===== src/rtl/pipe_stage_skid.sv =====
// Pipeline stage register with a valid/ready handshake and a 2-entry skid buffer.
// in_ready comes straight from a flop, so downstream ready never reaches upstream combinationally.
module pipe_stage_skid #(
    parameter int WIDTH          = 64,
    parameter int CLEAR_ON_FLUSH = 1,
    parameter int STALL_CNT_W    = 16
) (
    input  logic                   Clk,
    input  logic                   Rst,
    input  logic                   Flush,
    input  logic                   in_valid,
    output logic                   in_ready,
    input  logic [WIDTH-1:0]       in_data,
    output logic                   out_valid,
    input  logic                   out_ready,
    output logic [WIDTH-1:0]       out_data,
    output logic [1:0]             occupancy,
    input  logic                   stat_clr,
    output logic [STALL_CNT_W-1:0] stall_count
);

    typedef enum logic [1:0] {
        EMPTY = 2'd0,
        HALF  = 2'd1,
        FULL  = 2'd2
    } state_t;

    localparam logic [STALL_CNT_W-1:0] CNT_ONE = STALL_CNT_W'(1);

    function automatic logic [STALL_CNT_W-1:0] sat_inc(input logic [STALL_CNT_W-1:0] c);
        if (&c) return c;
        return c + CNT_ONE;
    endfunction

    state_t                   state_p0;
    state_t                   state_nxt;
    logic                     vld_p0;
    logic                     rdy_p0;
    logic [WIDTH-1:0]         data_p0;
    logic [WIDTH-1:0]         skid_data_p0;
    logic [STALL_CNT_W-1:0]   stall_cnt_p0;

    logic in_fire;
    logic out_fire;
    logic ld_main_in;
    logic ld_main_skid;
    logic ld_skid;

    assign in_fire  = in_valid & rdy_p0;
    assign out_fire = vld_p0 & out_ready;

    always_comb begin
        state_nxt    = state_p0;
        ld_main_in   = 1'b0;
        ld_main_skid = 1'b0;
        ld_skid      = 1'b0;
        case (state_p0)
            EMPTY: begin
                if (in_fire) begin
                    ld_main_in = 1'b1;
                    state_nxt  = HALF;
                end
            end
            HALF: begin
                if (in_fire && out_fire) begin
                    ld_main_in = 1'b1;
                end else if (in_fire) begin
                    ld_skid   = 1'b1;
                    state_nxt = FULL;
                end else if (out_fire) begin
                    state_nxt = EMPTY;
                end
            end
            FULL: begin
                // Skid entry is always the older one, so it moves forward first.
                if (out_fire) begin
                    ld_main_skid = 1'b1;
                    state_nxt    = HALF;
                end
            end
            default: state_nxt = EMPTY;
        endcase
        if (Flush) begin
            state_nxt    = EMPTY;
            ld_main_in   = 1'b0;
            ld_main_skid = 1'b0;
            ld_skid      = 1'b0;
        end
    end

    // Stage register: state, registered handshake flags and both data entries
    always_ff @(posedge Clk) begin
        if (!Rst) begin
            state_p0     <= EMPTY;
            vld_p0       <= 1'b0;
            rdy_p0       <= 1'b1;
            data_p0      <= '0;
            skid_data_p0 <= '0;
        end else begin
            state_p0 <= state_nxt;
            vld_p0   <= (state_nxt != EMPTY);
            rdy_p0   <= (state_nxt != FULL);
            if (Flush && (CLEAR_ON_FLUSH != 0)) begin
                data_p0      <= '0;
                skid_data_p0 <= '0;
            end else begin
                if (ld_main_in) begin
                    data_p0 <= in_data;
                end else if (ld_main_skid) begin
                    data_p0 <= skid_data_p0;
                end
                if (ld_skid) begin
                    skid_data_p0 <= in_data;
                end
            end
        end
    end

    always_ff @(posedge Clk) begin
        if (!Rst) begin
            stall_cnt_p0 <= '0;
        end else if (stat_clr) begin
            stall_cnt_p0 <= '0;
        end else if (vld_p0 && !out_ready) begin
            stall_cnt_p0 <= sat_inc(stall_cnt_p0);
        end
    end

    assign in_ready    = rdy_p0;
    assign out_valid   = vld_p0;
    assign out_data    = data_p0;
    assign occupancy   = state_p0;
    assign stall_count = stall_cnt_p0;

endmodule

===== config.mk =====
export PLATFORM = asap7
export DESIGN_NAME = pipe_stage_skid
export DESIGN_NICKNAME = d
export VERILOG_FILES = /design/src/rtl/pipe_stage_skid.sv
export SDC_FILE = /design/constraint.sdc
export NUM_CORES = 1
export LEC_CHECK = 0
export ABC_AREA = 0
export BUFFER_PORTS_ARGS = -buffer_cell BUFx4_ASAP7_75t_R
export CAP_MARGIN = 20
export CELL_PAD_IN_SITES_DETAIL_PLACEMENT = 1
export CELL_PAD_IN_SITES_GLOBAL_PLACEMENT = 1
export CORE_MARGIN = 1
export CORE_UTILIZATION = 39
export CORNER = TC
export CTS_CLUSTER_SIZE = 12
export DETAILED_ROUTE_END_ITERATION = 16
export PLACE_DENSITY_LB_ADDON = 0.1
export REMOVE_ABC_BUFFERS = 1
export SLEW_MARGIN = 10
export SYNTH_ARGS = -nofsm -noshare
export SYNTH_HDL_FRONTEND = slang
export SYNTH_SLANG_ARGS = --single-unit
export TNS_END_PERCENT = 1

===== constraint.sdc =====
# times in ps, capacitances in fF
create_clock -name Clk -period 240 [get_ports Clk]
set_input_delay 12 -clock Clk [delete_from_list [all_inputs] [get_ports Clk]]
set_output_delay 12 -clock Clk [all_outputs]
set_load 1 [all_outputs]

---- Word level (Yosys, flattened, before mapping) ----
Index checks and enable logic that the tools add are counted.
storage, ports and cells
  register bits after elaboration ......... 148
  input bits .............................. 70
  output and inout port bits .............. 84
cells by class
  add/subtract/negate cells ............... 1
  equal/unequal tests ..................... 4
  mux-type cells .......................... 24
  bitwise logic cells ..................... 3
  reductions and logical operators ........ 10
operators with widths
  kind                   count
  $mux 64                2
  $add 16x1->16 const B  1
  $mux 16                1
  $reduce_and 16->1      1
  $mux 1                 13
  $mux 2                 6
  $pmux 2 s3             1
  $ne 2x2->1 const B     2
  $reduce_bool 2->1      2
  $reduce_or 2->1        2
  $and 1x1->1            2
  $eq 2x1->1 const B     1
  $eq 2x2->1 const B     1
  $logic_and 1x1->1      2
  $logic_not 2->1        1
  $pmux 1 s2             1
  $reduce_and 2->1       1
  $logic_not 1->1        1
  $not 1->1              1

---- Longest topological paths before layout ----
Gate-level depths: netlist of run 1.
  depth after elaboration ................. 7
  gate-level depth with buffers ........... 8

---- Worst setup path after synthesis of run 1 ----
OpenSTA, ideal clock, no wires.
  kind .................................... reg-to-reg
  from .................................... reg state_p0[1] (netlist: occupancy[1])
  to ...................................... reg data_p0[0] (netlist: out_data[0])
  library setup time ...................... 20.5 ps
  data arrival time ....................... 254.0 ps
  data required time ...................... 219.5 ps
  setup slack ............................. -34.5 ps
  cell stages (with the launch flop) ...... 9
  path buffers ............................ 3
  path through ............................ DFFHQNx1 -> INVx2 -> OR3x1 -> BUFx3 -> OR3x1 -> BUFx3 -> BUFx4f -> NAND2x1 -> AO32x1
on the way
  cells in the longest elaborated chain, start to end .. 4
ends and longest elaborated chain
  element                                       RTL line  RTL
  start: declaration                            35        state_t state_p0;
  start signal: assignment                      100       state_p0 <= state_nxt;
  $eq 2x1->1 (tied with other cells)            57        case (state_p0)
  $pmux 1 s2 or $mux 1 (tied branches)          57
  $mux 1                                        83        if (Flush) begin
  $mux 64 or $reduce_bool 2->1 (tied branches)  n/a
  end signal: assignment                        108       data_p0 <= in_data;
  end signal: assignment                        110       data_p0 <= skid_data_p0;
  end: declaration                              39        logic [WIDTH-1:0] data_p0;
Parallel ways exist; a longest one is shown, timed or not.
A chain may end at the register's enable or synchronous reset.

---- Worst setup path after layout of run 1 ----
  from .................................... reg stall_cnt_p0[2] (netlist: stall_count[2])
  to ...................................... reg stall_cnt_p0[13] (netlist: stall_count[13])
on the way
  cells in the longest elaborated chain, start to end .. 7
ends and longest elaborated chain
  element                     RTL line  RTL
  start: declaration          41        logic [STALL_CNT_W-1:0] stall_cnt_p0;
  start signal: assignment    125       stall_cnt_p0 <= sat_inc(stall_cnt_p0);
  $reduce_and 16->1           31        if (&c) return c;
  $mux 1                      31
  $mux 1                      124       end else if (vld_p0 && !out_ready) begin
  $mux 1                      122       end else if (stat_clr) begin
  $mux 1                      120       if (!Rst) begin
  $ne 2x2->1 (no line)        n/a
  $reduce_and 2->1 (no line)  n/a
Parallel ways exist; a longest one is shown, timed or not. The select of a mux whose other input is x is not followed.

==> results of run 1 <==
[power breakdown]
group          internal (mW)  switching, mW  leakage, nW
registers              0.747        0.00464         32.4
logic                  0.114         0.0902         94.9
clock network          0.486          0.300         8.86
total                   1.35          0.395          136
[cell type report]
type	instances	area [um2]	share of cell area
well taps	112	3.27	0.0250
inverters	92	4.05	0.0311
multi-input cells	396	39.6	0.304
flip-flops and latches	148	43.2	0.331
repair buffers	374	34.2	0.262
clock inverters	6	0.758	0.00581
clock buffers	26	5.47	0.0419
[cells in the final DEF, fill, tap and decap left out]
master / count
AND3x1: 10
BUFx24: 3
DFFHQNx1: 148
AO21x1: 2
NOR2x1: 4
AO21x2: 1
BUFx4f: 2
INVx6: 1
INVx3: 3
OR4x1: 3
OR2x2: 2
XNOR2x2: 4
AND2x2: 10
OA211x2: 70
BUFx4: 154
OR5x1: 2
NAND2x1: 132
BUFx6f: 12
OA21x2: 3
AOI21x1: 4
AO22x1: 1
OR3x1: 73
BUFx3: 35
AND4x1: 3
INVx5: 1
BUFx12f: 5
BUFx10: 19
INVx2: 2
OAI21x1: 4
NOR3x1: 3
AO32x1: 64
XNOR2x1: 1
CKINVDCx5p33: 1
INVx1: 90
BUFx2: 170
[what timing repair did]
item,4_1_cts,5_1_grt
gates cloned,0,0
gates resized for setup,2,6
hold buffers,143,25
setup buffers,1,2
pin swaps,2,1
hold endpoints to repair,136,27
endpoints found under the setup margin,136,139
[state kept, by name, indices dropped and copies added (netlist names)]
register and count:
in_ready 1, occupancy 2, out_data 64, out_valid 1
skid_data_p0 64, stall_count 16
[worst max-delay path: stages (launching register included)]
cell	delay (ps)
DFFHQNx1	54
OR5x1	61
NOR3x1	46
AND4x1	41
XNOR2x2	36
AND2x2	19
[metrics by stage]
stage | hold WS (ps) | cell area [um2] | setup slack [ps]
2_1_floorplan | 24.0 | 86.8 | -527
3_5_place_dp | 56.2 | 111 | -26.8
4_1_cts | 0.0511 | 128 | -25.1
5_1_grt | 0.0119 | 131 | -31.8
3_3_place_gp | 56.1 | 111 | -24.2
6_report | 3.26 | 131 | -24.5
[logic make-up after synthesis]
| kind of cell | count (synthesis) |
|---|---|
| AO/OA/AOI/OAI | 149 |
| XOR/XNOR | 5 |
| buffers and inverters | 151 |
| flip-flops | 148 |
| AND/OR/NAND/NOR | 242 |
[cells in the mapped netlist, drive strengths merged]
master    n  area, um2
DFFHQN  148       43.2
NAND2   132       11.5
INV      92       4.05
OR3      73       6.39
OA211    70       8.16
AO32     64       7.46
BUF      59       4.71
AND2     10      0.875
AND3     10      0.875
XNOR2     5      0.816
AOI21     4      0.467
NOR2      4      0.350
OAI21     4      0.467
AND4      3      0.306
AO21      3      0.262
NOR3      3      0.481
OA21      3      0.306
OR4       3      0.306
OR2       2      0.175
OR5       2      0.233
AO22      1      0.131
[per-layer routing]
metal	wire [um]	vias to the layer above	share of wire
M1	-	3063	-
M2	988	4253	0.39
M3	1240	425	0.49
M4	207	96	0.082
M5	88	0	0.035
M6	0	0	0
M7	0	-	0
[worst max path at each step]
| stage | start | to | depth (start not counted) |
|---|---|---|---|
| finish | stall_count[2]$_SDFFE_PP0P_ | stall_count[13]$_SDFFE_PP0P_ | 5 |
| global route | occupancy[1]$_SDFF_PN0_ | skid_data_p0[19]$_SDFFE_PP0P_ | 7 |
| CTS | out_valid$_SDFF_PN0_ | stall_count[13]$_SDFFE_PP0P_ | 5 |
| detailed placement | occupancy[1]$_SDFF_PN0_ | skid_data_p0[35]$_SDFFE_PP0P_ | 7 |
| global placement | occupancy[1]$_SDFF_PN0_ | skid_data_p0[11]$_SDFFE_PP0P_ | 7 |
| floorplan | occupancy[1]$_SDFF_PN0_ | skid_data_p0[0]$_SDFFE_PP0P_ | 4 |
==> flow_summary.toml, run 1 <==
[outcome]
status = "finished, violations left"
violations = "negative setup slack"

[min_path]
holdCritStartpoint = "in_data[13]"
hold_path.class = "in2reg"
whs_path_depth = 4
hold_end = "out_data[13]$_SDFFE_PP0P_"

[cells_and_area]
fillCellCount = 1667
final_core_util = 0.565
layout.nets = 1099
antenna_cells = 0
final_layout_size_suffix_gt1_frac = 0.478
final_cells = 1154
area_delta_synth_final_pct = 42.6

[detailed_routing]
wl_per_cell_um = 2.19
antenna_left = 0
drt_pass1_iterations = 3
num_vias = 7837
drt_iter0_markers = 182
via_per_inst = 6.79
drc_errors = 0
routed_wirelength_um = 2520

[yosys]
yosys_warnings = 1
synth.ff_latch_count = 148
synthXorXnorAreaFrac = 0.00892
ys_types = 26
synth-compound-area-share = 0.189
yosysSeqAreaShare = 0.471
synth_cells = 695
synth_area_um2 = 91.5
syn_avg_cell_area_um2 = 0.132
synth_comb_area_leader = "simple AND/OR/NAND/NOR gates"
synthSimpleGateAreaFrac = 0.235
synth-adder-area-share = 0

[clock_tree]
clk_pin_slew_ps = 16
cts_inserted_buffers = 17
cts.path.max_buffers = 2
htreeDepth = 4
clock_sinks = 148
clk_latency_ps = 84
cts_root_buffer = "BUFx4"
cts_tree = "done"

[worst_setup_path]
crit_arrival_ps = 343
end_kind = "flop"
rr_worst_depth = 5
reg2reg_to = "stall_count[13]$_SDFFE_PP0P_"
startpoint_type = "flop"
crit_fanout = 9
rrSetupSlack_ps = -25
required_ps = 318
critPathKind = "reg2reg"
reg2reg_from = "stall_count[2]$_SDFFE_PP0P_"

[pwr]
power_mw = 1.74
p_leak_nw = 136
peakVddDrop_uv = 5460
powerDensity_nw_per_um2 = 13400

[sta]
final_max_slew_viol_count = 0
tns_ps = -2545
worst_pin_slew_ps = 124
rsz0062_at_grt = "yes"
fin_skew_ps = 5.41
hold_violations = 0
fin_ws_ps = -24.5
clock.fmax_mhz = 3780
setup_viol_count_final = 136
post-route-period-util = 1.10
slew_headroom = 0.612
period_needed_ps = 265

[flow_run]
maxCapViolCount = 0

[placement]
dp_hpwl_um = 1600
placed_cells = 951
routabilityCongestion = 0.566
io_buffer_count = 153

[grt]
grt_pass1_wl_um = 3930
use_m2 = 0.226
use_m3 = 0.206
use_m4 = 0.0300
grtUsageTotal = 0.100
grt_overflow = 0
grt_busiest_layer = "M2"
grt_max_degree = 67
grt_pass1_vias = 7895

[die]
fp.dieArea_um2 = 300
die_w_um = 17.3
io_pins = 154
start_util = 0.396
die_h_um = 17.3
num_rows = 56
core_area_um2 = 231
Power figures use the tool's default switching activity.
==> run 2, diff against run 1 <==
--- a/config.mk
+++ b/config.mk
@@ -11,7 +11,7 @@
 export CELL_PAD_IN_SITES_DETAIL_PLACEMENT = 1
 export CELL_PAD_IN_SITES_GLOBAL_PLACEMENT = 1
 export CORE_MARGIN = 1
-export CORE_UTILIZATION = 39
+export CORE_UTILIZATION = 46
 export CORNER = TC
 export CTS_CLUSTER_SIZE = 12
 export DETAILED_ROUTE_END_ITERATION = 16
==> constraint.sdc (replaced) <==
# times in ps, capacitances in fF
create_clock -name Clk -period 330 [get_ports Clk]
set_input_delay 16.5 -clock Clk [delete_from_list [all_inputs] [get_ports Clk]]
set_output_delay 16.5 -clock Clk [all_outputs]
set_load 1 [all_outputs]
==> flow_summary.toml, run 2 (synthesis results as in run 1) <==
[grt]
use_m4 = 0.0348
grt_pass1_wl_um = 3690
use_m3 = 0.234
grt_busiest_layer = "M3"
use_m2 = 0.231
grt_pass1_vias = 7509
grt_overflow = 0
grtUsageTotal = 0.109
grt_max_degree = 67

[placement]
routabilityCongestion = 0.555
dp_hpwl_um = 1450
io_buffer_count = 153

[cells_and_area]
final_common_cell = "BUFx4"
layout.nets = 1024
fillCellCount = 1448
antenna_cells = 0
final_layout_size_suffix_gt1_frac = 0.436
area_delta_synth_final_pct = 33.7
final_cell_mix = "BUFx4 (154), DFFHQNx1 (148), BUFx2 (133), NAND2x1 (132), INVx1 (90)"

[clock_tree]
clk_pin_slew_ps = 15
clock_sinks = 148
cts.path.max_buffers = 2
htreeDepth = 4
cts_tree = "done"
ctsResizeCount = 0
cts_inserted_buffers = 17
cts_root_buffer = "BUFx4"
clk_latency_ps = 84
post-cts-setup-buffers = 0

[worst_setup_path]
rrSetupSlack_ps = 27
rr_worst_depth = 6
startpoint_type = "flop"
crit_arrival_ps = 372
end_kind = "flop"
crit_fanout = 62
reg2reg_to = "skid_data_p0[48]$_SDFFE_PP0P_"
required_ps = 399
reg2reg_from = "occupancy[1]$_SDFF_PN0_"
critPathKind = "reg2reg"

[detailed_routing]
routed_wirelength_um = 2320
drc_errors = 0
drt_iter0_markers = 191
wl_per_cell_um = 2.17
drt_pass1_iterations = 4
antenna_left = 0
num_vias = 7457
via_per_inst = 6.98

[sta]
clock.fmax_mhz = 3300
setup_viol_count_final = 0
rsz0062_at_grt = "no"
post-route-period-util = 0.918
hold_violations = 0
worst_pin_slew_ps = 173
hold_slack_ps = 3.13
slew_headroom = 0.460
final_max_slew_viol_count = 0
period_needed_ps = 303
fin_skew_ps = 5.67

[pwr]
p_leak_nw = 122
powerDensity_nw_per_um2 = 10100
peakVddDrop_uv = 4140
power_mw = 1.24

[die]
start_util = 0.473
die_w_um = 16.1
io_pins = 154
core_area_um2 = 193
num_rows = 51
die_h_um = 16.1
fp.dieArea_um2 = 259

[min_path]
hold_end = "stall_count[1]$_SDFFE_PP0P_"
whs_path_depth = 5
holdCritStartpoint = "stat_clr"
hold_path.class = "in2reg"

[outcome]
status = "finished clean"

[flow_run]
maxCapViolCount = 0
run 2: cell types whose count changed in the layout (fill, tap and decap cells not counted), sizes merged:
cell	change
INV	-2
CKINVDC	-1
BUF	-73
run 2: metal layers:
metal  vias up  wire [um]
M7           -          0
M6           0          0
M5           0         71
M4          90        202
M3         415       1180
M2        4039        867
M1        2913          -
run 2: timing repair:
action	4_1_cts	5_1_grt
setup endpoints to repair	0	0
hold buffers	131	2
endpoints found under the hold margin	131	4
run 2: report_power, final:
| part | leakage, nW | total (mW) | internal, mW | switching, mW |
|---|---|---|---|---|
| clock network | 8.54 | 0.554 | 0.350 | 0.204 |
| registers | 32.4 | 0.547 | 0.544 | 0.00367 |
| logic | 80.8 | 0.134 | 0.0729 | 0.0611 |
| total | 122 | 1.24 | 0.966 | 0.269 |
run 2: final cells by class:
type / instances / area, um2 / area share
Inverter: 92 / 4.05 / 0.0331
Clock buffer: 28 / 5.58 / 0.0456
Sequential cell: 148 / 43.2 / 0.353
Timing Repair Buffer: 299 / 26.8 / 0.219
Clock inverter: 3 / 0.219 / 0.00179
Multi-Input combinational cell: 396 / 39.6 / 0.324
Tap cell: 102 / 2.97 / 0.0243
run 2: worst max-delay path, stage by stage, from the launching register on:
cell      delay [ps]
DFFHQNx1          61
INVx2             14
OR3x1             40
OR3x1             41
BUFx6f            37
NAND2x1           28
OA211x2           31
run 2: worst max-delay path by stage:
stage                                               end  slack, ps                     from
after floorplan            skid_data_p0[0]$_SDFFE_PP0P_       -437  occupancy[1]$_SDFF_PN0_
final                     skid_data_p0[48]$_SDFFE_PP0P_         27  occupancy[1]$_SDFF_PN0_
after global routing      skid_data_p0[35]$_SDFFE_PP0P_         21  occupancy[1]$_SDFF_PN0_
after global placement    skid_data_p0[50]$_SDFFE_PP0P_         46     out_valid$_SDFF_PN0_
after CTS                 skid_data_p0[44]$_SDFFE_PP0P_         41  occupancy[1]$_SDFF_PN0_
after detailed placement  skid_data_p0[55]$_SDFFE_PP0P_         41  occupancy[1]$_SDFF_PN0_
run 2: stage by stage:
| stage | cell area [um2] | TNS (ps) | utilization | std cells | worst slack, ps |
|---|---|---|---|---|---|
| after global placement | 107 | 0 | 0.553 | 904 | 46.3 |
| after global routing | 122 | 0 | 0.633 | 1068 | 21.3 |
| after CTS | 122 | 0 | 0.632 | 1066 | 41.0 |
| final | 122 | 0 | 0.633 | 1068 | 27.0 |
| after detailed placement | 107 | 0 | 0.553 | 904 | 41.5 |
| after floorplan | 86.8 | -44350 | - | 636 | -437 |
==> run 3, diff against run 2 <==
--- a/config.mk
+++ b/config.mk
@@ -8,10 +8,8 @@
 export ABC_AREA = 0
 export BUFFER_PORTS_ARGS = -buffer_cell BUFx4_ASAP7_75t_R
 export CAP_MARGIN = 20
-export CELL_PAD_IN_SITES_DETAIL_PLACEMENT = 1
-export CELL_PAD_IN_SITES_GLOBAL_PLACEMENT = 1
 export CORE_MARGIN = 1
-export CORE_UTILIZATION = 46
+export CORE_UTILIZATION = 60
 export CORNER = TC
 export CTS_CLUSTER_SIZE = 12
 export DETAILED_ROUTE_END_ITERATION = 16
==> flow_summary.toml, run 3 (synthesis results as in run 1) <==
[worst_setup_path]
crit_slowest_cell = "DFFHQNx1"
reg2reg_to = "skid_data_p0[57]$_SDFFE_PP0P_"
cp-endpoint = "skid_data_p0[57]$_SDFFE_PP0P_"
startpoint_type = "flop"
rr_worst_depth = 6
crit_chain = "INVx2 > AO21x1 > OR3x1 > BUFx24 > NAND2x1 > OA211x2"
crit_start = "out_valid$_SDFF_PN0_"
crit_fanout = 128
slowest_delay_ps = 66
rrSetupSlack_ps = -16
reg2reg_from = "out_valid$_SDFF_PN0_"
crit_arrival_ps = 414
critPathKind = "reg2reg"
required_ps = 398
end_kind = "flop"

[pwr]
peakVddDrop_uv = 4360
p_leak_nw = 122
powerDensity_nw_per_um2 = 9940

[cells_and_area]
layout.nets = 1027
final_cell_mix = "BUFx4 (154), DFFHQNx1 (148), BUFx2 (137), NAND2x1 (130), INVx1 (90)"
final_common_cell = "BUFx4"
antenna_cells = 0
final_core_util = 0.818
final_layout_size_suffix_gt1_frac = 0.440
area_delta_synth_final_pct = 33.6
final_cells = 1060

[detailed_routing]
via_per_inst = 7.18
antenna_left = 0
routed_wirelength_um = 2130
drt_pass1_iterations = 4
drc_errors = 0
num_vias = 7608
wl_per_cell_um = 2.01
drt_iter0_markers = 185

[die]
fp.dieArea_um2 = 206
num_rows = 45
core_area_um2 = 150
io_pins = 154
die_h_um = 14.4
die_w_um = 14.4
start_util = 0.612

[placement]
placed_cells = 893
dp_hpwl_um = 1290
pre_cts_ws_ps = 39.6
routabilityCongestion = 0.548
io_buffer_count = 153

[sta]
slew_headroom = 0.317
fin_skew_ps = 5.06
hold_violations = 0
period_needed_ps = 346
fin_ws_ps = -15.6
clock.fmax_mhz = 2890
rsz0062_at_grt = "no"
hold_slack_ps = 6.05
post-route-period-util = 1.05
final_max_slew_viol_count = 0
worst_pin_slew_ps = 219
setup_viol_count_final = 26

[min_path]
hold_path.class = "in2reg"

[clock_tree]
cts_tree = "done"
clk_pin_slew_ps = 15
clk_latency_ps = 84
post-cts-setup-buffers = 0
clock_sinks = 148
cts_inserted_buffers = 17
cts_root_buffer = "BUFx4"
cts.path.max_buffers = 2
htreeDepth = 4

[grt]
grt_pass1_vias = 7140
grtUsageTotal = 0.127
grt_pass1_wl_um = 3430
grt_overflow = 0
grt_max_degree = 129

[outcome]
status = "finished, violations left"
violations = "negative setup slack"

[flow_run]
maxCapViolCount = 0
-- run 3: worst min-delay path by stage --
stage | startpoint | to | slack (ps) | depth (start not counted)
3_3_place_gp | out_ready | stall_count[0]$_SDFFE_PP0P_ | 58 | 3
2_1_floorplan | out_ready | stall_count[0]$_SDFFE_PP0P_ | 29 | 2
3_5_place_dp | out_ready | stall_count[0]$_SDFFE_PP0P_ | 59 | 3
5_1_grt | in_data[6] | out_data[6]$_SDFFE_PP0P_ | 2 | 4
6_report | in_data[35] | out_data[35]$_SDFFE_PP0P_ | 6 | 4
4_1_cts | in_data[18] | out_data[18]$_SDFFE_PP0P_ | 4 | 4
-- run 3: worst max-delay path, delay by kind of cell (launching register included) --
| kind | cells | cell delay, ps |
|---|---|---|
| AO/OA/AOI/OAI | 2 | 64 |
| AND/OR/NAND/NOR | 2 | 76 |
| buffers and inverters | 2 | 58 |
| flip-flops | 1 | 66 |
-- run 3: cell type report --
class                      count  area, um2
clock buffer                  28       5.32
timing repair buffer         302       27.1
multi-input combinational    396       39.7
fill                         656       27.3
inverter                      92       4.05
clock inverter                 4      0.292
sequential                   148       43.2
tap                           90       2.62
-- run 3: routing by layer --
layer / global-route usage / vias up / wire length [um]
M5: 0.0411 / 0 / 85
M6: 0 / 0 / 0
M3: 0.252 / 632 / 1050
M4: 0.0426 / 109 / 273
M2: 0.283 / 3948 / 719
M7: 0 / - / 0
M1: - / 2919 / -
-- run 3: repair_timing --
action                                  in CTS  in global routing
resized for setup                            0                  2
hold endpoints to repair                   136                  0
hold buffers                               135                  0
endpoints found under the setup margin       0                 35
-- run 3: power by group --
group | internal [mW] | total, mW | switching, mW
combinational | 0.0736 | 0.134 | 0.0605
sequential | 0.544 | 0.548 | 0.00361
clock | 0.331 | 0.534 | 0.203
total | 0.949 | 1.22 | 0.267
-- run 3: metrics by stage --
step	TNS [ps]	instance area [um2]	power, mW
final	-228	122	1.22
after floorplan	-44350	86.8	0.633
after CTS	0	122	1.21
after detailed placement	0	107	0.669
after global placement	0	107	0.668
after global routing	0	122	1.24
